$ cat src/rtl/irq_ctl.sv
// Eight-source interrupt controller with an NMI line, on a CPU register bus.
// Sources are synchronised, then latched per bit as edge- or level-triggered pending flags.
module irq_ctl #(
  parameter logic [15:0] BASE = 16'hFE00
) (
  input  logic        clk,
  input  logic        RST,
  input  logic [15:0] AD,
  input  logic [7:0]  DI,
  output logic [7:0]  DO,
  input  logic        WE,
  input  logic        RDY,
  output logic        hit,
  input  logic [7:0]  src,
  input  logic        nmi_in,
  output logic        IRQ,
  output logic        NMI
);

  localparam logic [1:0] REG_PEND   = 2'd0;
  localparam logic [1:0] REG_ENABLE = 2'd1;
  localparam logic [1:0] REG_MODE   = 2'd2;
  localparam logic [1:0] REG_VECTOR = 2'd3;

  // Bit 8 of each synchroniser stage carries nmi_in alongside the eight sources.
  logic [8:0] s1_reg, s2_reg, s3_reg;
  logic [7:0] pend_reg, pend_next;
  logic [7:0] enable_reg, mode_reg;
  logic       sel, wr, rd;
  logic [7:0] rise, w1c, active, vector, rdata;
  logic [2:0] vec_idx;
  logic       nmi_rise, nmi_ack, nmi_next;

  assign sel = (AD[15:2] == BASE[15:2]);
  assign wr  = sel & WE & RDY;
  assign rd  = sel & ~WE & RDY;

  assign rise     = s2_reg[7:0] & ~s3_reg[7:0];
  assign w1c      = (wr && AD[1:0] == REG_PEND) ? DI : 8'h00;
  assign nmi_rise = s2_reg[8] & ~s3_reg[8];
  assign nmi_ack  = wr && (AD[1:0] == REG_VECTOR) && DI[7];
  // A fresh NMI edge wins over an acknowledge landing on the same clock.
  assign nmi_next = nmi_rise | (NMI & ~nmi_ack);

  // Edge bits: a set beats a same-cycle clear. Level bits simply track the synchronised input.
  genvar gi;
  generate
    for (gi = 0; gi < 8; gi++) begin : g_pend
      assign pend_next[gi] = mode_reg[gi] ? (rise[gi] | (pend_reg[gi] & ~w1c[gi]))
                                          : s2_reg[gi];
    end
  endgenerate

  assign active = pend_reg & enable_reg;

  // Descending scan so the lowest-numbered active source ends up in vec_idx.
  always_comb begin
    vec_idx = 3'd0;
    for (int i = 7; i >= 0; i--) begin
      if (active[i]) vec_idx = 3'(i);
    end
  end

  assign vector = {~|active, NMI, 3'b000, vec_idx};

  always_comb begin
    rdata = 8'h00;
    case (AD[1:0])
      REG_PEND:   rdata = pend_reg;
      REG_ENABLE: rdata = enable_reg;
      REG_MODE:   rdata = mode_reg;
      REG_VECTOR: rdata = vector;
      default:    rdata = 8'h00;
    endcase
  end

  always_ff @(posedge clk) begin
    if (RST) begin
      s1_reg     <= '0;
      s2_reg     <= '0;
      s3_reg     <= '0;
      pend_reg   <= '0;
      enable_reg <= '0;
      mode_reg   <= '0;
      IRQ        <= 1'b0;
      NMI        <= 1'b0;
      DO         <= 8'h00;
      hit        <= 1'b0;
    end else begin
      s1_reg   <= {nmi_in, src};
      s2_reg   <= s1_reg;
      s3_reg   <= s2_reg;
      pend_reg <= pend_next;
      if (wr && AD[1:0] == REG_ENABLE) enable_reg <= DI;
      if (wr && AD[1:0] == REG_MODE)   mode_reg   <= DI;
      IRQ <= |active;
      NMI <= nmi_next;
      // A stalled bus (RDY=0) leaves the read-data register untouched.
      if (RDY) begin
        if (rd) begin
          DO  <= rdata;
          hit <= 1'b1;
        end else begin
          DO  <= 8'h00;
          hit <= 1'b0;
        end
      end
    end
  end

endmodule

$ cat config.mk
export PLATFORM = ihp-sg13g2
export DESIGN_NAME = irq_ctl
export DESIGN_NICKNAME = d
export VERILOG_FILES = /design/src/rtl/irq_ctl.sv
export SDC_FILE = /design/constraint.sdc
export NUM_CORES = 1
export LEC_CHECK = 0
export ABC_CLOCK_PERIOD_IN_PS = 1650
export BUFFER_PORTS_ARGS = -buffer_cell sg13g2_buf_2
export CORE_UTILIZATION = 36
export DETAILED_ROUTE_END_ITERATION = 10
export SYNTH_ARGS = -nofsm -noshare
export SYNTH_HDL_FRONTEND = slang
export SYNTH_SLANG_ARGS = --single-unit
$ cat constraint.sdc
create_clock -name clk -period 1.65 [get_ports clk]
set_input_delay 0.165 -clock clk [delete_from_list [all_inputs] [get_ports clk]]
set_output_delay 0.165 -clock clk [all_outputs]
set_load 0.02 [all_outputs]
==> key figures, run 1 <==
Route
  – Metal3 Wirelength: 3.91 mm
  – Drt total wl: 8.50 mm
  – Metal4 WL post-DR: 58 µm
  – Iter 0 DRT Violations: 106
  – Remaining DRCs: 0
  – ANT nets after route: 0
  – Via count: 2127
  – Routed len/inst: 20.6 µm
  – DRT Metal2 WL: 4.52 mm
  – Drt first pass iters: 4
  – Routed vias/inst: 5.15

Setup path
  – CP dominant cell by count: or4_1
  – CP peak stage delay: 400 ps
  – Cell Chain, Critical Path: buf_2, or4_1, or4_1, or4_1, mux2_1, nor2b_1
  – Slowest-stage cell, CP: or4_1
  – Worst Setup End Kind: flop
  – Worst-path maximum fanout: 8
  – Worst Path Required: 1860 ps
  – Critical Path AT: 1410 ps
  – Worst setup path class: primary input to flop
  – Critical path startpoint category: primary input
  – Buf+Inv Stages, Crit Path: 1
  – Worst path top cell family by delay: simple AND/OR/NAND/NOR gates

Finish
  – Final nets: 450
  – Area Growth Syn to Fin: 28.6%
  – N_diodes: 0
  – Share of layout cells above drive strength 1: 17.4%
  – Commonest cells after routing, fill and taps aside: dfrbpq_1, tiehi, buf_2

GRT
  – Grt ovf: 0
  – Initial antenna violation count: 0
  – Vias in the first global route: 2289
  – Overall routing resource usage: 5.33%
  – First-pass GRT wire length: 14.1 mm
  – Pin count of the biggest net entering global routing: 17

Placed design
  – Pre-CTS WS: 105 ps
  – Buffers on Ports: 47
  – Gp weighted congestion: 0.468
  – Hpwl dp: 6.60 mm

STA
  – Max-Slew Margin vs Limit: 85.5%
  – Clk_skew: 4.08 ps
  – Slew Limit Fails: 0
  – Max-fanout violation count: 1
  – Final Hold Viols: 0
  – # setup viols final: 0
  – Min cycle time layout: 1210 ps
  – RSZ-0062 raised after global routing: no
  – Setup TNS Final: 0 ps
  – Fmax: 0.829 GHz
  – Tightest Pin Transition: 363 ps
  – Final Cycle Share: 73.1%
  – Final worst-path setup slack: 444 ps

Floorplanning
  – Tap cells: 0
  – Chip width: 155 µm
  – Initial Utilization: 36.9%
  – Core Box Area: 13900 µm²
  – Cell row count: 31
  – Die area: 23900 µm²
  – Die height: 155 µm
  – Top Ports: 48

Power
  – Peak supply drop: 0.00473 V
  – Power Density: 505 nW/µm²
  – Leak Pwr: 493 nW

Synthesis
  – Yosys reg bits: 62
  – Register area share after synthesis: 59.0%
  – Mapped Cells: 271
  – Ranking of synthesized cells by area: dfrbpq_1, nor2b_1, nand2_1, a21oi_1, mux2_1
  – Ys Warns: 1
  – Main synth FF type: dfrbpq_1
  – Distinct cells, synth: 30
  – Post-Syn Area: 5150 µm²
  – Syn_area_per_cell: 19.0 µm²
  – Synth top area share: 59.0%
  – Leading area contributor after synthesis: dfrbpq_1

Clock network
  – Clock buffer depth: 2
  – CTS Buf Count: 17
  – CTS tree: done
  – Clock transition at path regs: 30 ps
  – Htree depth: 4
  – Root buffer cell: buf_4
  – Clk Latency, worst-skew pair: 330 ps
  – Sink Count: 62

Outcome
  – Status: complete, but fails checks
  – Violated checks: max-fanout violations

Min path
  – Worst min path class: primary input to flop

Run
  – Max Cap Viol: 0
## metal layers
| metal | global-route usage, % | share of wire [%] |
|---|---|---|
| Metal2 | 13.0 | 53 |
| Metal3 | 8.76 | 46 |
| Metal4 | 0 | 0.68 |
| Metal5 | 0 | 0 |
## timing repair
| item | 4_1_cts | 5_1_grt |
|---|---|---|
| setup buffers | 0 | 0 |
| hold endpoints to repair | 11 | 1 |
| gates resized for setup | 0 | 0 |
| hold buffers | 10 | 1 |
## area by class of cell
| type | count | area [µm²] |
|---|---|---|
| Fill cell | 817 | 7330 |
| Multi-Input combinational cell | 190 | 1950 |
| Clock inverter | 2 | 10.9 |
| Clock buffer | 17 | 392 |
| Sequential cell | 62 | 3040 |
| Tie cell | 62 | 450 |
| Timing Repair Buffer | 74 | 742 |
| Inverter | 6 | 32.7 |
## synth_stat cells, types with 6 or more instances
master    instances
nor2_1            9
a22oi_1           8
o21ai_1           8
a21o_1            8
nand3b_1          8
buf_1             9
inv_1             6
nand2b_1         14
dfrbpq_1         62
a21oi_1          25
nand2_1          32
mux2_1            9
nor2b_1          38
## where the power goes
| part | total (mW) | internal [mW] | switching [mW] |
|---|---|---|---|
| clock network | 1.13 | 0.732 | 0.400 |
| registers | 2.07 | 2.07 | 0.00716 |
| logic | 0.136 | 0.0700 | 0.0656 |
## kinds of logic (layout without fill, tap and decap cells)
| group | count (synthesis) | after routing | synth area share [%] |
|---|---|---|---|
| compound gates | 54 | 54 | 10.9 |
| flops | 62 | 62 | 59.0 |
| other cells | 1 | 62 | 0.141 |
| mux | 11 | 11 | 4.65 |
| simple gates | 125 | 125 | 22.4 |
| buf+inv | 18 | 99 | 2.93 |
## tightest hold or removal path, stage by stage
cell,delay (ps)
buf_2,70
nand2_1,40
a21oi_1,50
## final timing paths
check / startpoint / end / slack, ps / cells past startpoint
max: AD[8] / mode_reg[3]$_SDFFE_PP0P_ / 440 / 6
min: DI[6] / enable_reg[6]$_SDFFE_PP0P_ / 20 / 3
max reg2reg: pend_reg[0]$_SDFF_PP0_ / DO[7]$_SDFFE_PP0P_ / 720 / 5
min reg2reg: s1_reg[5]$_SDFF_PP0_ / s2_reg[5]$_SDFF_PP0_ / 260 / 1
## per-stage QoR
step / cell area, µm² / utilization (%) / hold WS [ps] / instances / total power [mW]
finish: 6620 / 47.4 / 24.5 / 413 / 3.34
global route: 6620 / 47.4 / 1.15 / 413 / 3.46
CTS: 6600 / 47.3 / 7.24 / 412 / 3.37
detailed placement: 6030 / 43.2 / 248 / 383 / 2.21
global placement: 6030 / 43.2 / 248 / 383 / 2.21
floorplan: 5590 / - / 246 / 332 / 2.16
(Power assumes the default switching activity.)
==> run 2, diff against run 1 <==
ABC_CLOCK_PERIOD_IN_PS = 1150   (was 1650)
clock period = 1.15 ns   (was 1.65 ns; I/O delays follow)
==> run 2 against run 1 <==
  * The run still ends with max-fanout violations unresolved
  * Final cell count up 6.3%
  * Critical path depth up 2
  * Via count up 4.0%
  * Sequential power up 44%
  * Worst setup slack worse by 330 ps
  * Combinational power up 60%
  * Clock skew about the same
  * Count of clock-buffer cells in the layout unchanged
  * Highest routed layer unchanged
==> key figures, run 2 (same netlist as run 1, synthesis figures left out) <==
Setup path
  – Critical path startpoint category: primary input
  – Slowest-stage cell, CP: or4_1
  – Worst reg-to-reg path cell count: 5 (unchanged)
  – Worst-path maximum fanout: 6 (-2)
  – Worst setup path class: primary input to flop
  – Critical Path AT: 1240 ps (-170 ps)
  – Worst flop-to-flop path endpoint: DO[7]$_SDFFE_PP0P_
  – Worst Setup End Kind: flop
  – Crit path from: AD[8]
  – Setup crit end: enable_reg[5]$_SDFFE_PP0P_
  – CP peak stage delay: 220 ps (-180 ps)
  – Worst R2R Start: pend_reg[7]$_SDFF_PP0_
  – Cell Chain, Critical Path: buf_2, or4_1, or4_1, buf_1, nor4_2, buf_2, nand2b_1, a21oi_1
  – Worst Path Required: 1360 ps (-500 ps)
  – Flop2flop setup slack: 250 ps (-470 ps)

GRT
  – Overall routing resource usage: 5.43% (+0.096 points)
  – Initial antenna violation count: 0 (unchanged)
  – Vias in the first global route: 2411 (+5.3%)
  – First-pass GRT wire length: 14.5 mm (+3.1%)
  – Pin count of the biggest net entering global routing: 17 (unchanged)
  – Grt ovf: 0 (unchanged)

Route
  – Routed len/inst: 19.8 µm (-3.7%)
  – Metal3 Wirelength: 4.02 mm (+2.7%)
  – Drt total wl: 8.70 mm (+2.4%)
  – Max layer used: Metal4
  – Via count: 2213 (+4.0%)
  – Metal4 WL post-DR: 107 µm (+84%)
  – DRT Metal2 WL: 4.57 mm (+0.95%)
  – Drt first pass iters: 4 (unchanged)
  – Iter 0 DRT Violations: 101 (-4.7%)
  – Remaining DRCs: 0 (unchanged)
  – Routed vias/inst: 5.04 (-2.1%)
  – ANT nets after route: 0 (unchanged)

Finish
  – Multi-input logic area: 1950 µm² (+0.19%)
  – Final nets: 476 (+5.8%)
  – Fillers: 806 (-1.3%)
  – Post-route design area: 6890 µm² (+4.2%)
  – Share of layout cells above drive strength 1: 17.5% (+0.11 points)
  – Commonest cells after routing, fill and taps aside: dfrbpq_1, tiehi, buf_2
  – N_diodes: 0 (unchanged)
  – Final core utilization: 49.4% (+2.0 points)
  – Flip-flop and latch area: 3040 µm² (unchanged)
  – Final non-filler cell total: 439 (+6.3%)
  – Area Growth Syn to Fin: 34.0%

Clock network
  – Sink Count: 62 (unchanged)
  – Clock buffer depth: 2 (unchanged)
  – Clock transition at path regs: 30 ps (about the same)
  – Post-CTS Resized: 0 (unchanged)
  – Root buffer cell: buf_4
  – Htree depth: 4 (unchanged)
  – Clk Latency, worst-skew pair: 330 ps (about the same)
  – CTS tree: done
  – CTS Buf Count: 17 (unchanged)

Run
  – Max Cap Viol: 0 (unchanged)

STA
  – Final Hold Viols: 0 (unchanged)
  – Max-Slew Margin vs Limit: 90.4% (+4.9 points)
  – Min cycle time layout: 1040 ps
  – Final Cycle Share: 90.2%
  – Final worst-path setup slack: 113 ps (-331 ps)
  – Tightest Pin Transition: 240 ps (-123 ps)
  – Slew Limit Fails: 0 (unchanged)
  – Setup TNS Final: 0 ps (unchanged)
  – Fmax: 0.964 GHz
  – RSZ-0062 raised after global routing: no
  – Max-fanout violation count: 1 (unchanged)
  – Worst hold slack: 35.8 ps (+11.2 ps)
  – # setup viols final: 0 (unchanged)
  – Clk_skew: 3.92 ps (-0.155 ps)

Outcome
  – Status: complete, but fails checks
  – Violated checks: max-fanout violations

Placed design
  – Pre-CTS WS: -243 ps (-348 ps)
  – Placed cell area: 6200 µm² (+2.7%)
  – Buffers on Ports: 47 (unchanged)
  – Placed insts: 402 (+5.0%)
  – Gp weighted congestion: 0.467 (-0.21%)
  – Hpwl dp: 6.80 mm (+3.1%)

Floorplanning
  – Cell row count: 31 (unchanged)
  – Core Box Area: 13900 µm² (unchanged)
  – Tap cells: 0 (unchanged)
  – Initial Utilization: 36.9% (unchanged)
  – Die area: 23900 µm² (unchanged)
  – Top Ports: 48 (unchanged)
  – Die height: 155 µm (unchanged)
  – Chip width: 155 µm (unchanged)

Power
  – Psw: 0.693 mW (+47%)
  – Sequential share of power: 61.6% (-0.5 points)
  – Int Pwr: 4.14 mW (+44%)
  – Net Sw Frac: 14.4% (+0.21 points)
  – Leak Pwr: 476 nW (-3.3%)
  – Power Density: 701 nW/µm² (+39%)
  – Comb pwr share: 4.5% (+0.4 points)
  – Peak supply drop: 0.00567 V (+20%)
  – Clock power frac: 33.9% (about the same)
  – Final Total Pwr: 4.83 mW (+44%)

Min path
  – Worst min path class: primary input to flop
## run 2: power by group through the flow
stage | Clock, mW | Combinational (mW) | Sequential [mW]
floorplan | 0 | 0.0980 | 3.00
global route | 1.79 | 0.244 | 2.98
detailed placement | 0 | 0.179 | 3.00
global placement | 0 | 0.177 | 3.00
CTS | 1.69 | 0.216 | 2.97
finish | 1.64 | 0.218 | 2.98
## run 2: worst min-delay path by stage
stage | start | to | slack, ps | depth (start not counted)
floorplan | src[0] | s1_reg[0]$_SDFF_PP0_ | 210 | 1
finish | AD[2] | DO[0]$_SDFFE_PP0P_ | 40 | 4
global route | AD[2] | DO[0]$_SDFFE_PP0P_ | 30 | 4
global placement | s1_reg[7]$_SDFF_PP0_ | s2_reg[7]$_SDFF_PP0_ | 250 | 1
CTS | AD[2] | DO[0]$_SDFFE_PP0P_ | 30 | 4
detailed placement | s1_reg[6]$_SDFF_PP0_ | s2_reg[6]$_SDFF_PP0_ | 250 | 1
## run 2: timing repair
item | CTS | global route
hold buffers | 18 | 0
hold endpoints to repair | 18 | 0
setup buffers | 0 | 0
## run 2: routing by layer
| layer | up-vias | GRT usage, % |
|---|---|---|
| Metal5 | - | 0 |
| Metal4 | 0 | 0 |
| Metal3 | 21 | 8.99 |
| Metal2 | 933 | 13.2 |
| Metal1 | 1259 | - |
## run 2: cell type report
class / count / area share (%)
Inverter: 6 / 0.474
Sequential cell: 62 / 44.1
Timing Repair Buffer: 100 / 14.7
Clock buffer: 17 / 5.69
Clock inverter: 2 / 0.158
Tie cell: 62 / 6.53
Multi-Input combinational cell: 190 / 28.3
## run 2: worst max-delay path, delay by kind of cell
| family | cells | cell delay (ps) |
|---|---|---|
| AO/OA/AOI/OAI | 1 | 70 |
| buffers and inverters | 3 | 350 |
| AND/OR/NAND/NOR | 4 | 710 |
==> run 3, diff against run 2 <==
ABC_CLOCK_PERIOD_IN_PS = 1300   (was 1150)
clock period = 1.3 ns   (was 1.15 ns; I/O delays follow)
==> run 3 against run 2 <==
  * Non-clock buffer count fell by 9
  * Final cell count fell by 2.1%
  * Largest power group unchanged
  * Cell area fell by 1.1%
  * Worst setup slack improved by 170 ps
  * Global-route usage fell by 0.058 points
  * Sequential power fell by 12%
  * Core utilization fell by 0.53 points
  * Flip-flop and latch count did not move
  * The run still ends with max-fanout violations unresolved
==> key figures, run 3 (same netlist as run 1, synthesis figures left out) <==
Run
  – Max Cap Viol: 0 (unchanged)

Setup path
  – Worst flop-to-flop path endpoint: DO[1]$_SDFFE_PP0P_
  – Worst setup path class: primary input to flop
  – Flop2flop setup slack: 400 ps (+150 ps)
  – Worst Setup End Kind: flop
  – Worst R2R Start: enable_reg[7]$_SDFFE_PP0P_
  – Worst-path maximum fanout: 8 (+2)
  – Critical Path AT: 1220 ps (-20 ps)
  – Worst reg-to-reg path cell count: 5 (unchanged)
  – Worst Path Required: 1500 ps (+140 ps)
  – Critical path startpoint category: primary input

Finish
  – Share of layout cells above drive strength 1: 17.0% (-0.56 points)
  – Final core utilization: 48.9% (-0.53 points)
  – Final nets: 467 (-1.9%)
  – Commonest cells after routing, fill and taps aside: dfrbpq_1, tiehi, buf_2
  – N_diodes: 0 (unchanged)
  – Area Growth Syn to Fin: 32.5%

STA
  – Max-fanout violation count: 1 (unchanged)
  – # setup viols final: 0 (unchanged)
  – Tightest Pin Transition: 246 ps (+6.25 ps)
  – Min cycle time layout: 1010 ps
  – Clk_skew: 6.53 ps (+2.61 ps)
  – Slew Limit Fails: 0 (unchanged)
  – Worst hold slack: 47.7 ps (+11.9 ps)
  – Final Hold Viols: 0 (unchanged)
  – Fmax: 0.987 GHz
  – Max-Slew Margin vs Limit: 90.2% (-0.25 points)
  – RSZ-0062 raised after global routing: no
  – Final Cycle Share: 78.0%

Floorplanning
  – Initial Utilization: 36.9% (unchanged)
  – Cell row count: 31 (unchanged)
  – Core Box Area: 13900 µm² (unchanged)
  – Tap cells: 0 (unchanged)
  – Die area: 23900 µm² (unchanged)
  – Die height: 155 µm (unchanged)
  – Chip width: 155 µm (unchanged)
  – Top Ports: 48 (unchanged)

Route
  – Routed vias/inst: 5.12 (+1.5%)
  – Drt first pass iters: 4 (unchanged)
  – Iter 0 DRT Violations: 97 (-4.0%)
  – Metal3 Wirelength: 3.90 mm (-2.9%)
  – DRT Metal2 WL: 4.67 mm (+2.3%)
  – Routed len/inst: 20.2 µm (+1.8%)
  – Metal4 WL post-DR: 92 µm (-14%)
  – Drt total wl: 8.67 mm (-0.31%)
  – Via count: 2200 (-0.59%)
  – ANT nets after route: 0 (unchanged)
  – Remaining DRCs: 0 (unchanged)

GRT
  – Pin count of the biggest net entering global routing: 17 (unchanged)
  – Vias in the first global route: 2373 (-1.6%)
  – Grt ovf: 0 (unchanged)
  – Initial antenna violation count: 0 (unchanged)
  – Overall routing resource usage: 5.37% (-0.058 points)
  – First-pass GRT wire length: 14.4 mm (-1.1%)

Clock network
  – Sink Count: 62 (unchanged)
  – Root buffer cell: buf_4
  – CTS Buf Count: 17 (unchanged)
  – CTS tree: done
  – Post-CTS Resized: 0 (unchanged)
  – Clock transition at path regs: 30 ps (about the same)
  – Clock buffer depth: 2 (unchanged)
  – Post-CTS Setup Bufs: 0 (unchanged)
  – Htree depth: 4 (unchanged)
  – Clk Latency, worst-skew pair: 330 ps (about the same)
  – # hold bufs at CTS: 18 (unchanged)

Power
  – Peak supply drop: 0.00603 V (+6.2%)
  – Final Total Pwr: 4.26 mW (-12%)
  – Power Density: 624 nW/µm² (-11%)
  – Leak Pwr: 479 nW (+0.56%)

Placed design
  – Buffers on Ports: 47 (unchanged)
  – Gp weighted congestion: 0.470 (+0.51%)
  – Hpwl dp: 6.80 mm (about the same)

Min path
  – Hold depth: 4 (unchanged)
  – Hold Startpoint: RDY
  – Worst min path class: primary input to flop
  – Hold Path Sink: DO[7]$_SDFFE_PP0P_

Outcome
  – Violated checks: max-fanout violations
  – Status: complete, but fails checks
==> run 3: cell types whose count changed in the layout (fill, tap and decap cells not counted) <==
cell	previous run	this run
buf_2	52	49
nand2_1	31	32
buf_1	28	22
nand2_2	1	0
==> run 3: final cells by class <==
class	count	area, µm²
Sequential cell	62	3040
Inverter	6	32.7
Clock buffer	17	392
Multi-Input combinational cell	190	1950
Fill cell	826	7130
Tie cell	62	450
Clock inverter	2	10.9
Timing Repair Buffer	91	945
==> run 3: how the worst max path moves through the flow <==
stage / cells past startpoint / to / start / slack, ps
CTS: 7 / mode_reg[5]$_SDFFE_PP0P_ / AD[8] / 300
global route: 7 / mode_reg[0]$_SDFFE_PP0P_ / AD[8] / 260
detailed placement: 7 / mode_reg[3]$_SDFFE_PP0P_ / AD[8] / -40
global placement: 8 / pend_reg[7]$_SDFF_PP0_ / AD[8] / -20
floorplan: 7 / mode_reg[2]$_SDFFE_PP0P_ / AD[8] / 80
finish: 7 / mode_reg[5]$_SDFFE_PP0P_ / AD[8] / 290
==> run 3: through the flow <==
| step | setup slack (ps) | std cells | TNS [ps] | instance area, µm² |
|---|---|---|---|---|
| 2_1_floorplan | 78.5 | 332 | 0 | 5590 |
| 3_3_place_gp | -20.6 | 393 | -144 | 6120 |
| 3_5_place_dp | -35.9 | 393 | -368 | 6120 |
| 4_1_cts | 304 | 430 | 0 | 6820 |
| 5_1_grt | 260 | 430 | 0 | 6820 |
| 6_report | 287 | 430 | 0 | 6820 |
==> run 3: metal layers <==
layer   global-route usage, %  up-vias  part of all wire, %
Metal5                      0        -                    0
Metal4                      0        0                  1.1
Metal3                   8.63       25                   45
Metal2                   13.4      931                   54
Metal1                      -     1244                    -
==> run 3: report_power, final <==
part           switching (mW)  internal (mW)  total, mW
clock network           0.507          0.929       1.44
logic                  0.0862          0.102      0.188
registers             0.00876           2.62       2.63
==> run 3: critical path, stage by stage <==
cell,delay [ps]
buf_2,60
or4_1,200
or4_1,260
or4_1,230
buf_8,110
mux2_1,140
nor2b_1,90
